## src/rtl/mips_pkg.sv

```systemverilog
// mips_pkg: shared state, opcode constants and defaults for the MIPS fetch stage
package mips_pkg;
    typedef enum logic {RUN, HALT} state_t;
    localparam logic [5:0] OP_J = 6'h02;
    localparam logic [5:0] OP_JAL = 6'h03;
    localparam logic [5:0] OP_BEQ = 6'h04;
    localparam logic [5:0] OP_BNE = 6'h05;
    localparam logic [5:0] FN_SYSCALL = 6'h0c;
    localparam logic [31:0] HALT_CODE_DEFAULT = 32'd10;
    function automatic logic [31:0] branch_offset(input logic [15:0] imm);
        return {{14{imm[15]}}, imm, 2'b00};
    endfunction
endpackage

```

## src/rtl/pc_next_sel.sv

```systemverilog
// pc_next_sel: next-PC priority mux (jr > j/jal > taken branch > sequential)
module pc_next_sel
    import mips_pkg::*;
(
    input  logic        beq,
    input  logic        bne,
    input  logic        j,
    input  logic        jal,
    input  logic        jr,
    input  logic        equal,
    input  logic [31:0] pc_plus4,
    input  logic [25:0] instr_index,
    input  logic [15:0] instr_imm,
    input  logic [31:0] rs_data,
    output logic [31:0] next_pc,
    output logic        jump_taken,
    output logic        br_taken
);
    assign jump_taken = jr || j || jal;
    assign br_taken = !jump_taken && ((beq && equal) || (bne && !equal));
    assign next_pc = jr ? (rs_data & 32'hFFFF_FFFC) :
                     (j || jal) ? {pc_plus4[31:28], instr_index, 2'b00} :
                     br_taken ? pc_plus4 + branch_offset(instr_imm) :
                     pc_plus4;
endmodule

```

## src/rtl/fetch_unit.sv

```systemverilog
// fetch_unit: PC register, RUN/HALT machine and debug counters of the fetch stage
module fetch_unit
    import mips_pkg::*;
#(
    parameter logic [31:0] RESET_PC = 32'h0000_0000,
    parameter int IMEM_AW = 10,
    parameter logic [31:0] HALT_CODE = HALT_CODE_DEFAULT
) (
    input  logic               clk,
    input  logic               rst,
    input  logic               go,
    input  logic [31:0]        instr,
    output logic [IMEM_AW-1:0] imem_addr,
    output logic [31:0]        instr_out,
    output logic [31:0]        pc,
    output logic [31:0]        pc_plus4,
    input  logic               beq,
    input  logic               bne,
    input  logic               j,
    input  logic               jal,
    input  logic               jr,
    input  logic               syscall,
    input  logic               equal,
    input  logic [31:0]        rs_data,
    input  logic [31:0]        v0,
    output logic               run,
    output logic               halted,
    output logic [31:0]        instr_cnt,
    output logic [15:0]        jump_cnt,
    output logic [15:0]        br_taken_cnt
);
    state_t state;
    logic [31:0] next_pc;
    logic jump_taken, br_taken, halt_req;
    assign pc_plus4 = pc + 32'd4;
    assign imem_addr = pc[IMEM_AW+1:2];
    assign instr_out = instr;
    assign halt_req = syscall && v0 == HALT_CODE;
    pc_next_sel u_sel (
        .beq(beq),
        .bne(bne),
        .j(j),
        .jal(jal),
        .jr(jr),
        .equal(equal),
        .pc_plus4(pc_plus4),
        .instr_index(instr[25:0]),
        .instr_imm(instr[15:0]),
        .rs_data(rs_data),
        .next_pc(next_pc),
        .jump_taken(jump_taken),
        .br_taken(br_taken)
    );
    always_ff @(posedge clk) begin
        if (rst) begin
            state <= RUN;
            pc <= RESET_PC;
            run <= 1'b1;
            halted <= 1'b0;
            instr_cnt <= '0;
            jump_cnt <= '0;
            br_taken_cnt <= '0;
        end else if (state == RUN) begin
            instr_cnt <= instr_cnt + 32'd1;
            jump_cnt <= jump_cnt + {15'd0, jump_taken && !halt_req};
            br_taken_cnt <= br_taken_cnt + {15'd0, br_taken && !halt_req};
            pc <= halt_req ? pc : next_pc;
            state <= halt_req ? HALT : RUN;
            run <= !halt_req;
            halted <= halt_req;
        end else if (go) begin
            pc <= pc_plus4;
            state <= RUN;
            run <= 1'b1;
            halted <= 1'b0;
        end
    end
endmodule

```

## config.mk

```make
export PLATFORM = asap7
export DESIGN_NAME = fetch_unit
export DESIGN_NICKNAME = d
export VERILOG_FILES = /design/src/rtl/mips_pkg.sv /design/src/rtl/pc_next_sel.sv /design/src/rtl/fetch_unit.sv
export SDC_FILE = /design/constraint.sdc
export NUM_CORES = 1
export LEC_CHECK = 0
export ABC_CLOCK_PERIOD_IN_PS = 880
export BUFFER_PORTS_ARGS = -buffer_cell BUFx2_ASAP7_75t_R
export CAP_MARGIN = 20
export CORE_ASPECT_RATIO = 0.5
export CORE_UTILIZATION = 50
export CORNER = BC
export DETAILED_ROUTE_END_ITERATION = 6
export MAX_ROUTING_LAYER = M5
export PLACE_DENSITY = 0.78
export SLEW_MARGIN = 15
export SYNTH_ARGS = -nofsm -noshare
export SYNTH_HDL_FRONTEND = slang
export SYNTH_SLANG_ARGS = --single-unit
```

## constraint.sdc

```tcl
# times in ps, capacitances in fF
create_clock -name clk -period 880 [get_ports clk]
set_clock_uncertainty 20 [all_clocks]
set_input_delay 176 -clock clk [delete_from_list [all_inputs] [get_ports clk]]
set_output_delay 176 -clock clk [all_outputs]
set_load 1 [all_outputs]
```

=== Word-level counts from Yosys, hierarchy flattened ===
Cells that the tools add are included.
Widths: inputs -> output; s select.

* $add $sub $neg: 5
* Multipliers: 0
* Divide/modulo/power cells: 0
* $lt $le $gt $ge: 0
* Equal/unequal tests: 3
* Shifts and indexed selects: 0
* Muxes and demuxes: 13
* Bitwise gates (word level): 0
* Reduce and logical (&&, ||, !) cells: 14

{| class="wikitable"
|+ Operator list
! operator !! count
|-
| $mux 32 || 6
|-
| $add 16x1->16 || 2
|-
| $add 32x1->32 const B || 1
|-
| $add 32x3->32 const B || 1
|-
| $add 32x32->32 || 1
|-
| $eq 32x4->1 const B || 1
|-
| $mux 1 || 7
|-
| $logic_and 1x1->1 || 6
|-
| $logic_or 1x1->1 || 4
|-
| $ne 2x2->1 const B || 2
|-
| $logic_not 1->1 || 3
|-
| $reduce_and 2->1 || 1
|}

* Register bits after elaboration: 99
* Latch bits: 0
* Memory bits (writable): 0
* ROM bits: 0
* Input bits: 106
* Output and inout port bits: 172
* Word-level logic and storage cells: 42
* Memories kept: 0

=== Logic depth before layout (Yosys ltp) ===
Gate-level depths: netlist (run 1).

* Word-level depth: 9
* Gate-level depth with buffers: 16
* Gate-level depth less buffers: 14

=== Modules after synthesis ===
Synthesis (run 1) repeated with hierarchy kept, for this count alone.

* Cells, all modules: 1162
* Area, all modules: 134.792 sq um

{| class="wikitable"
|+ By module, submodules not included
! module !! times used !! cells each !! area an instance (sq um) !! sequential area each (sq um)
|-
| fetch_unit || 1 || 720 || 86.212 || 28.868
|-
| pc_next_sel || 1 || 442 || 48.581 || 0.000
|}

=== Worst setup path after synthesis (run 1) ===
Ideal clock, no wire load.

* Path type: in2reg
* Start: input port jr
* End: register br_taken_cnt[15]
* Data arrival time: 478.1 ps
* Data required time: 844.7 ps
* Setup slack: 366.6 ps
* Stages on the path: 11
* Buffers on the path: 1
* Path through: BUFx2 -> OR3x1 -> OR2x2 -> OR3x1 -> OR4x1 -> OR4x1 -> OR5x1 -> OR5x1 -> OR2x2 -> XNOR2x2 -> NOR2x1

* Word-level cells in the longest chain between the ends: 6

{| class="wikitable"
|+ RTL lines
! item !! RTL line !! RTL
|-
| start: declaration || fetch_unit.sv:21 || <nowiki>input logic jr,</nowiki>
|-
| $logic_or 1x1->1 (2 in a row) || pc_next_sel.sv:19 || <nowiki>assign jump_taken = jr || j || jal;</nowiki>
|-
| $logic_not 1->1 || pc_next_sel.sv:20 || <nowiki>assign br_taken = !jump_taken && ((beq && equal) || (bne && !equal));</nowiki>
|-
| $logic_and 1x1->1 || pc_next_sel.sv:20 ||
|-
| $logic_and 1x1->1 || fetch_unit.sv:66 || <nowiki>br_taken_cnt <= br_taken_cnt + {15'd0, br_taken && !halt_req};</nowiki>
|-
| $add 16x1->16 || fetch_unit.sv:66 ||
|-
| end signal: assignment || fetch_unit.sv:66 ||
|-
| end: declaration || fetch_unit.sv:30 || <nowiki>output logic [15:0] br_taken_cnt</nowiki>
|}

No other way between the ends.
A chain may end at the register's enable or synchronous reset.

=== Worst setup path after layout (run 1) ===
* Start: register pc[2]
* End: output port pc_plus4[28]

* Word-level cells in the longest chain between the ends: 1

{| class="wikitable"
|+ RTL lines
! item !! RTL line !! RTL
|-
| start: declaration || fetch_unit.sv:15 || <nowiki>output logic [31:0] pc,</nowiki>
|-
| start signal: assignment || fetch_unit.sv:67 || <nowiki>pc <= halt_req ? pc : next_pc;</nowiki>
|-
| start signal: assignment || fetch_unit.sv:72 || <nowiki>pc <= pc_plus4;</nowiki>
|-
| $add 32x3->32 || fetch_unit.sv:35 || <nowiki>assign pc_plus4 = pc + 32'd4;</nowiki>
|-
| end: declaration || fetch_unit.sv:16 || <nowiki>output logic [31:0] pc_plus4,</nowiki>
|}

No other way between the ends.

==> results of run 1 <==
## synth_stat cells (all sizes together), types with 3 or more instances
| cell | number | share of area |
|---|---|---|
| AND2 | 47 | 0.033 |
| AND3 | 73 | 0.051 |
| AND4 | 12 | 0.0099 |
| AND5 | 8 | 0.0088 |
| AO21 | 61 | 0.043 |
| AO22 | 5 | 0.0052 |
| AO221 | 28 | 0.033 |
| AO222 | 4 | 0.0056 |
| AO32 | 20 | 0.019 |
| AOI21 | 8 | 0.0075 |
| AOI211 | 8 | 0.011 |
| BUF | 112 | 0.069 |
| DFFHQN | 97 | 0.23 |
| INV | 143 | 0.051 |
| MAJ | 9 | 0.0094 |
| NAND2 | 59 | 0.042 |
| NAND3 | 4 | 0.0051 |
| NOR2 | 30 | 0.021 |
| NOR3 | 14 | 0.018 |
| OA21 | 51 | 0.042 |
| OA211 | 29 | 0.027 |
| OA22 | 4 | 0.0047 |
| OA31 | 3 | 0.0052 |
| OAI21 | 32 | 0.030 |
| OAI22 | 4 | 0.0047 |
| OR2 | 42 | 0.029 |
| OR3 | 71 | 0.050 |
| OR4 | 38 | 0.031 |
| OR5 | 12 | 0.011 |
| XNOR2 | 62 | 0.080 |
| XOR2 | 5 | 0.0064 |
## kinds of logic after synthesis
family / Yosys count / synth area share
XOR/XNOR: 67 / 0.0860
adder cells (fa/ha/maj): 11 / 0.0127
AND/OR/NAND/NOR: 410 / 0.310
AO/OA/AOI/OAI: 263 / 0.246
other: 1 / 0.000349
buffers and inverters: 255 / 0.119
flip-flops: 97 / 0.226
## metrics by stage
| step | instances | area [um2] |
|---|---|---|
| floorplan | 1107 | 125 |
| global placement | 1338 | 138 |
| detailed placement | 1338 | 138 |
| CTS | 1354 | 142 |
| global route | 1354 | 142 |
| finish | 1354 | 142 |
## worst min path at each step
stage,slack [ps],cells after the start,endpoint
finish,22,1,halted
global route,25,1,halted
CTS,22,1,halted
detailed placement,22,1,halted
global placement,22,1,halted
floorplan,19,1,halted
## sequential cells by signal (all words and copies together) (netlist names)
signal and count:
instr_cnt 32, pc 30, br_taken_cnt 16, jump_cnt 16
halted 1, run 1, state 1
## power breakdown
part           leakage, uW  internal, uW  switching (uW)
sequential          0.0158           171            8.53
clock              0.00288          90.1            67.7
combinational       0.0726          77.9            74.8
## routing by layer
metal	track usage	part of all wire	up-vias
M3	0.250	0.50	785
M2	0.261	0.35	5845
M6	-	0	0
M7	-	0	-
M4	0.0306	0.097	236
M1	-	-	4135
M5	0.0392	0.052	0
## final cells by class
class                      instances  share of cell area
clock buffer                      13              0.0197
sequential                        97               0.199
tap                               82              0.0168
inverter                         143              0.0448
tie                                4             0.00123
timing repair buffer             261               0.134
clock inverter                     3             0.00678
multi-input combinational        751               0.577
==> results.sh, run 1 <==
export IMPL_first_pass_iters=4
export IMPL_grt_max_degree=76
export IMPL_rsz0062_at_grt="false"
export IMPL_fillCellCount=1354
export IMPL_route_layer_m2_wl_um=1160
export IMPL_area_growth_pct=13.4
export IMPL_worstMarginPinSlew_ps=251
export IMPL_clk_pin_slew_worst_paths_ps=15
export IMPL_rr_worst_depth=12
export IMPL_post_route_util=0.574
export IMPL_finalSetupTns_ps=0
export IMPL_first_global_vias=10100
export IMPL_regToRegSetupSlack_ps=322
export IMPL_post_route_period_util=0.718
export IMPL_slew_violations=0
export IMPL_endpoint_kind="output pin"
export IMPL_path_class="reg -> out"
export IMPL_crit_path_cell_trace="OR4x1, OR3x2, OR4x1, OR5x1, XNOR2x2, INVx1, BUFx2"
export IMPL_post_cts_resized=0
export IMPL_fp_row_count=41
export IMPL_setup_viol=0
export IMPL_hold_viol=0
export IMPL_hpwl_um=2480
export IMPL_drv_cap=0
export IMPL_async_flop_share=0
export IMPL_avgSynthCellArea_um2=0.113
export IMPL_num_antenna_cells=0
export IMPL_cpMaxStageDelayCell="OR4x1"
export IMPL_overflow=0
export IMPL_place_congestion=0.634
export IMPL_viasPerCell=8.12
export IMPL_regArea_um2=28.3
export IMPL_r2r_end="instr_cnt[31]"
export IMPL_nets=1375
export IMPL_cp_max_fo=17
export IMPL_dr_total_vias=11000
export IMPL_final_cell_mix="BUFx2 (259), INVx1 (139), DFFHQNx1 (97)"
export IMPL_cts_made_buffers=9
export IMPL_hold_slack_ps=22.1
export IMPL_ys_ff_latch=97
export IMPL_cts_tree="done"
export IMPL_grt_pass1_wl_um=5060
export IMPL_max_clock_path_buffers=2
export IMPL_route_detailed_drc=0
export IMPL_cp_endpoint="pc_plus4[28]"
export IMPL_min_delay_start="halted"
export IMPL_initial_core_util=0.506
export IMPL_worstHoldPathType="reg -> reg"
export IMPL_die_h_um=13.2
export IMPL_crit_required_ps=684
export IMPL_worst_slack_ps=248
export IMPL_netlist_area_um2=125
export IMPL_min_period_ps=632
export IMPL_ys_types=48
export IMPL_htreeDepth=3
export IMPL_yosysWarnings=1
export IMPL_cts_sinks=97
export IMPL_cpPeakStageDelay_ps=80
export IMPL_drt_iter0_markers=260
export IMPL_dieArea_um2=322
export IMPL_slew_limit_headroom=0.215
export IMPL_irDropWorstVdd_v=0.00154
export IMPL_crit_buf_inv=2
export IMPL_cp_top_family="simple AND/OR/NAND/NOR gates"
export IMPL_coreArea_um2=247
export IMPL_arrival_ps=436
export IMPL_cellPowerDensity_nw_per_um2=3460
export IMPL_track_usage=0.156
export IMPL_layout_commonest_cell="BUFx2"
export IMPL_place_ws_ps=282
export IMPL_cts_hold_fix_buffers=0
export IMPL_m4_length_um=317
export IMPL_timing_rr_start="state"
export IMPL_cpMostUsedCell="OR4x1"
export IMPL_dieWidth_um=24.4
export IMPL_seq_area_frac_synth=0.226
export IMPL_drive_gt1_frac=0.427
export IMPL_startpoint="pc[2]"
export IMPL_wl_m3_um=1630
export IMPL_finalWirelength_um=3280
export IMPL_run_status="complete, no violations"
export IMPL_synth_cells=1104
export IMPL_clock_latency_ps=45
export IMPL_multi_input_area_um2=82.0
export IMPL_synth_main_ff_cell="DFFHQNx1"
export IMPL_clockRootBuffer="BUFx8"
export IMPL_post_cts_setup_buffer_count=0
export IMPL_portBuffers=259
export IMPL_cp_num_cells=7
export IMPL_start_kind="register"
export IMPL_num_io_pins=278
export IMPL_max_freq_mhz=1580
export IMPL_finalPower_uw=491
export IMPL_wl_per_cell_um=2.42
export IMPL_power_leakage_uw=0.0913
export IMPL_ant_nets=0
Power figures use the tool's default switching activity.
==> run 2: changes to the inputs <==
--- a/config.mk
+++ b/config.mk
@@ -5,7 +5,7 @@
 export SDC_FILE = /design/constraint.sdc
 export NUM_CORES = 1
 export LEC_CHECK = 0
-export ABC_CLOCK_PERIOD_IN_PS = 880
+export ABC_CLOCK_PERIOD_IN_PS = 620
 export BUFFER_PORTS_ARGS = -buffer_cell BUFx2_ASAP7_75t_R
 export CAP_MARGIN = 20
 export CORE_ASPECT_RATIO = 0.5
==> constraint.sdc (replaced) <==
# times in ps, capacitances in fF
create_clock -name clk -period 620 [get_ports clk]
set_clock_uncertainty 20 [all_clocks]
set_input_delay 124 -clock clk [delete_from_list [all_inputs] [get_ports clk]]
set_output_delay 124 -clock clk [all_outputs]
set_load 1 [all_outputs]
==> run 2 against run 1 <==
  * Register-to-register slack got worse by 190 ps
  * Sequential power increased by 42%
  * Core utilization is 0.082 points lower
  * Power increased by 35%
  * First-iteration DRC count rose by 18%
  * Design area decreased by 0.14%
  * Sequential share of layout area barely moved
  * Final cell count up 0.44%
  * Flip-flop and latch count is the same
  * Worst hold slack got worse by 0.72 ps
  * Via count about the same
  * Count of clock-buffer cells in the layout fell by 2
==> results.sh, run 2 (synthesis gave the netlist of run 1 again) <==
export IMPL_overflow=0
export IMPL_hold_slack_ps=21.4
export IMPL_route_detailed_drc=0
export IMPL_hpwl_um=2480
export IMPL_p_switching_uw=214
export IMPL_cts_hold_fix_buffers=0
export IMPL_clk_pin_slew_worst_paths_ps=15
export IMPL_cts_made_buffers=9
export IMPL_first_pass_iters=4
export IMPL_worst_slack_ps=72.4
export IMPL_dp_cells=1344
export IMPL_track_usage=0.156
export IMPL_drt_iter0_markers=306
export IMPL_combPwrFrac=0.326
export IMPL_grt_pass1_wl_um=5050
export IMPL_viasPerCell=8.08
export IMPL_run_status="complete, no violations"
export IMPL_setup_viol=0
export IMPL_cts_sinks=97
export IMPL_crit_required_ps=476
export IMPL_drive_gt1_frac=0.430
export IMPL_ant_nets=0
export IMPL_post_cts_resized=0
export IMPL_cp_max_fo=17
export IMPL_num_io_pins=278
export IMPL_place_ws_ps=118
export IMPL_sw_frac_of_total=0.322
export IMPL_slew_violations=0
export IMPL_instances_no_fill=1360
export IMPL_fp_row_count=41
export IMPL_final_cell_mix="BUFx2 (260), INVx1 (139), DFFHQNx1 (97)"
export IMPL_finalWirelength_um=3250
export IMPL_cellPowerDensity_nw_per_um2=4690
export IMPL_clock_latency_ps=44
export IMPL_irDropWorstVdd_v=0.00205
export IMPL_dr_total_vias=11000
export IMPL_layout_top_registers="instr_cnt x32, pc x30"
export IMPL_portBuffers=259
export IMPL_worstHoldPathType="reg -> reg"
export IMPL_die_h_um=13.2
export IMPL_worstMarginPinSlew_ps=248
export IMPL_layout_commonest_cell="BUFx2"
export IMPL_arrival_ps=404
export IMPL_max_clock_path_buffers=2
export IMPL_top_register="instr_cnt"
export IMPL_slew_limit_headroom=0.224
export IMPL_initial_core_util=0.506
export IMPL_cpPeakStageDelay_ps=65
export IMPL_p_clk_frac=0.289
export IMPL_coreArea_um2=247
export IMPL_clockRootBuffer="BUFx8"
export IMPL_area_growth_pct=13.2
export IMPL_wl_per_cell_um=2.39
export IMPL_place_congestion=0.632
export IMPL_largest_reg_flops=32
export IMPL_cpMaxStageDelayCell="DFFHQNx1"
export IMPL_crit_path_cell_trace="OR4x1, BUFx3, OR3x2, OR4x1, OR5x1, XNOR2x2, INVx1, BUFx2"
export IMPL_p_int_uw=451
export IMPL_nets=1381
export IMPL_share_seq_of_total_power=0.384
export IMPL_post_route_period_util=0.883
export IMPL_cpMostUsedCell="OR4x1"
export IMPL_cts_tree="done"
export IMPL_htreeDepth=3
export IMPL_hold_viol=0
export IMPL_num_antenna_cells=0
export IMPL_endpoint_kind="output pin"
export IMPL_finalSetupTns_ps=0
export IMPL_dieWidth_um=24.4
export IMPL_dieArea_um2=322
export IMPL_max_freq_mhz=1830
export IMPL_drv_cap=0
export IMPL_min_period_ps=548
export IMPL_start_kind="register"
export IMPL_path_class="reg -> out"
export IMPL_post_cts_setup_buffer_count=0
export IMPL_rsz0062_at_grt="false"
export IMPL_grt_max_degree=74
export IMPL_first_global_vias=10200
export IMPL_power_leakage_uw=0.0913
run 2: changes by cell type in the layout (fill, tap and decap cells not counted), sizes merged:
cell / before / now
CKINVDC: 3 / 2
BUF: 274 / 278
INV: 143 / 146
run 2: final cells by class:
class                           count  area, um2
Multi-Input combinational cell    751       82.0
Timing Repair Buffer              267       19.6
Clock buffer                       11       2.08
Clock inverter                      5      0.948
Sequential cell                    97       28.3
Fill cell                        1347        106
Inverter                          143       6.36
Tap cell                           82       2.39
Tie cell                            4      0.175
run 2: worst max-delay path, delay by kind of cell (launching register included):
family	cells	cell delay [ps]
buffers and inverters	3	69
flip-flops	1	65
AND/OR/NAND/NOR	4	180
XOR/XNOR	1	33
run 2: worst paths after layout:
kind	slack, ps	cells after the start	end	startpoint
hold / removal	21	1	halted	halted
setup reg to reg	128	14	pc[28]	pc[2]
setup / recovery	72	8	pc_plus4[28]	pc[2]
hold reg to reg	21	1	halted	halted
run 2: routing by layer:
| metal | wire (um) | share of wire | track usage |
|---|---|---|---|
| M2 | 1150 | 0.35 | 0.261 |
| M3 | 1560 | 0.48 | 0.243 |
| M4 | 347 | 0.11 | 0.0318 |
| M5 | 195 | 0.060 | 0.0452 |
| M6 | 0 | 0 | - |
| M7 | 0 | 0 | - |
run 2: power by group through the flow:
stage / logic [uW] / registers [uW] / clock network, uW
3_5_place_dp: 215 / 263 / 0
4_1_cts: 216 / 255 / 194
3_3_place_gp: 213 / 263 / 0
6_report: 217 / 255 / 192
2_1_floorplan: 179 / 258 / 0
5_1_grt: 225 / 256 / 201
run 2: per-stage QoR:
stage | utilization | total power, uW | cell area (um2)
4_1_cts | 0.573 | 665 | 142
3_3_place_gp | 0.561 | 476 | 139
2_1_floorplan | - | 436 | 125
6_report | 0.573 | 665 | 142
5_1_grt | 0.573 | 682 | 142
3_5_place_dp | 0.561 | 478 | 139
==> run 3: changes to the inputs <==
--- a/config.mk
+++ b/config.mk
@@ -5,6 +5,7 @@
 export SDC_FILE = /design/constraint.sdc
 export NUM_CORES = 1
 export LEC_CHECK = 0
+export ABC_AREA = 1
 export ABC_CLOCK_PERIOD_IN_PS = 620
 export BUFFER_PORTS_ARGS = -buffer_cell BUFx2_ASAP7_75t_R
 export CAP_MARGIN = 20
@@ -13,7 +14,8 @@
 export CORNER = BC
 export DETAILED_ROUTE_END_ITERATION = 6
 export MAX_ROUTING_LAYER = M5
-export PLACE_DENSITY = 0.78
+export PLACE_DENSITY = 0.76
+export SETUP_SLACK_MARGIN = 10.0
 export SLEW_MARGIN = 15
 export SYNTH_ARGS = -nofsm -noshare
 export SYNTH_HDL_FRONTEND = slang
==> run 3 against run 2 <==
  * Via count is 16% higher
  * Synthesized cell count is 28% higher
  * Area after synthesis is 20% higher
  * Count of clock-buffer cells in the layout is 1 higher
  * Flip-flop and latch count stayed put
  * Design area is 19% higher
  * Sequential power hardly changed
  * Routed wire length is 18% higher
  * Worst hold slack worse by 5.1 ps
  * Non-clock buffer count is 1 lower
  * Register-to-register slack better by 41 ps
==> results.sh, run 3 <==
export IMPL_run_status="complete, no violations"
export IMPL_dr_total_vias=12700
export IMPL_coreArea_um2=297
export IMPL_wl_m3_um=1880
export IMPL_synth_cells=1408
export IMPL_cts_made_buffers=9
export IMPL_cts_hold_fix_buffers=0
export IMPL_finalWirelength_um=3840
export IMPL_cpPeakStageDelay_ps=58
export IMPL_initial_core_util=0.505
export IMPL_cp_max_fo=11
export IMPL_route_detailed_drc=0
export IMPL_htreeDepth=3
export IMPL_crit_buf_inv=2
export IMPL_layout_commonest_cell="BUFx2"
export IMPL_fillCellCount=1628
export IMPL_num_io_pins=278
export IMPL_irDropWorstVdd_v=0.00205
export IMPL_netlist_area_um2=150
export IMPL_regArea_um2=28.3
export IMPL_yosysTopAreaCell="DFFHQNx1"
export IMPL_worstMarginPinSlew_ps=191
export IMPL_wl_per_cell_um=2.27
export IMPL_ant_nets=0
export IMPL_route_layer_m2_wl_um=1330
export IMPL_cp_top_family="simple AND/OR/NAND/NOR gates"
export IMPL_setup_viol=0
export IMPL_rr_worst_depth=18
export IMPL_overflow=0
export IMPL_cts_sinks=97
export IMPL_post_cts_resized=0
export IMPL_post_route_util=0.566
export IMPL_final_cell_mix="BUFx2 (260), INVx1 (238), NAND2x1 (174)"
export IMPL_top_register="instr_cnt"
export IMPL_cpMaxStageDelayCell="DFFHQNx1"
export IMPL_drt_iter0_markers=208
export IMPL_ys_ff_latch=97
export IMPL_synth_main_ff_cell="DFFHQNx1"
export IMPL_rsz0062_at_grt="false"
export IMPL_slew_violations=0
export IMPL_post_cts_setup_buffer_count=0
export IMPL_hold_depth=1
export IMPL_first_pass_iters=4
export IMPL_fp_row_count=45
export IMPL_finalSetupTns_ps=0
export IMPL_path_class="reg -> out"
export IMPL_dieArea_um2=377
export IMPL_regToRegSetupSlack_ps=169
export IMPL_nets=1704
export IMPL_yosysWarnings=1
export IMPL_max_freq_mhz=2060
export IMPL_viasPerCell=7.54
export IMPL_multi_input_area_um2=104
export IMPL_min_period_ps=487
export IMPL_power_leakage_uw=0.103
export IMPL_async_flop_share=0
export IMPL_portBuffers=259
export IMPL_ys_top_cells_by_area="DFFHQNx1 (19%), NAND2x1 (10%), NOR2x1 (9.2%)"
export IMPL_hpwl_um=3120
export IMPL_track_usage=0.159
export IMPL_m4_length_um=379
export IMPL_crit_path_cell_trace="NOR2x2, NAND2x2, NOR2x2, NAND2x2, NOR2x2, NAND2x1, NAND2x1, NAND2x1, INVx1, BUFx2"
export IMPL_clk_pin_slew_worst_paths_ps=15
export IMPL_ys_types=41
export IMPL_grt_max_degree=47
export IMPL_endpoint_kind="output pin"
export IMPL_worstHoldPathType="reg -> reg"
export IMPL_yosysMostFrequentCell="INVx1"
export IMPL_post_route_period_util=0.785
export IMPL_first_global_vias=12100
export IMPL_clockRootBuffer="BUFx8"
export IMPL_netlist_top_cells_count="INVx1 (238), NAND2x1 (174), NOR2x1 (157)"
export IMPL_cp_num_cells=10
export IMPL_drive_gt1_frac=0.290
export IMPL_grt_pass1_wl_um=5930
export IMPL_avgSynthCellArea_um2=0.107
export IMPL_hold_viol=0
export IMPL_crit_required_ps=476
export IMPL_clock_latency_ps=44
export IMPL_area_growth_pct=12.1
export IMPL_largest_reg_flops=32
export IMPL_seq_area_frac_synth=0.189
export IMPL_cellPowerDensity_nw_per_um2=4300
export IMPL_num_antenna_cells=0
export IMPL_slew_limit_headroom=0.404
export IMPL_cts_tree="done"
export IMPL_place_congestion=0.681
export IMPL_die_h_um=14.2
export IMPL_layout_top_registers="instr_cnt x32, pc x30"
export IMPL_yosys_area_top_type_share=0.189
export IMPL_drv_cap=0
export IMPL_arrival_ps=343
export IMPL_max_clock_path_buffers=2
export IMPL_start_kind="register"
export IMPL_dieWidth_um=26.5
==> run 3: changes by cell type after synthesis, sizes merged, moves of 27 or more <==
cell   change
NAND2    +124
OA211     -28
NAND3     +27
OAI21     +71
XOR2      +49
INV       +98
NOR2     +134
AOI21     +97
XNOR2     -61
OR2       -35
OR3       -68
==> run 3: routing by layer <==
metal,vias up,part of all wire,global-route usage
M7,-,0,-
M6,0,0,-
M5,0,0.066,0.0418
M4,285,0.099,0.0267
M3,893,0.49,0.262
M2,6684,0.35,0.260
M1,4881,-,-
==> run 3: final cells by class <==
class,count,area share
Sequential cell,97,0.168
Tap cell,90,0.0156
Timing Repair Buffer,266,0.116
Clock buffer,12,0.0138
Tie cell,4,0.00104
Inverter,241,0.0630
Clock inverter,4,0.00408
Multi-Input combinational cell,977,0.618
==> run 3: cell families after synthesis <==
family                     Yosys count  share of synthesized area
AOI/OAI and AO/OA                  388                      0.287
xor gates and xnor gates            55                     0.0591
adders and majority gates            5                    0.00535
buffers and inverters              333                      0.118
DFF                                 97                      0.189
other                                1                   0.000292
and+or+nand+nor                    529                      0.342
==> run 3: final timing paths <==
path	startpoint	end
min reg2reg	instr_cnt[13]	instr_cnt[13]
max	pc[2]	pc_plus4[28]
max reg2reg	pc[2]	pc[22]
min	instr_cnt[13]	instr_cnt[13]
==> run 3: power breakdown <==
| group | total, uW | switching [uW] | internal (uW) | leakage (uW) |
|---|---|---|---|---|
| Clock | 204 | 97.2 | 106 | 0.00249 |
| Combinational | 266 | 155 | 111 | 0.0848 |
| Sequential | 254 | 10.6 | 243 | 0.0158 |
==> run 3: per-stage QoR <==
step	std cells	hold slack, ps	total power (uW)	worst slack, ps	instance area [um2]
after floorplan	1411	15.1	472	237	150
after global placement	1675	15.9	523	139	165
after detailed placement	1675	16.2	526	138	165
after CTS	1691	16.5	723	140	168
after global routing	1691	18.2	741	121	168
final	1691	16.3	723	133	168
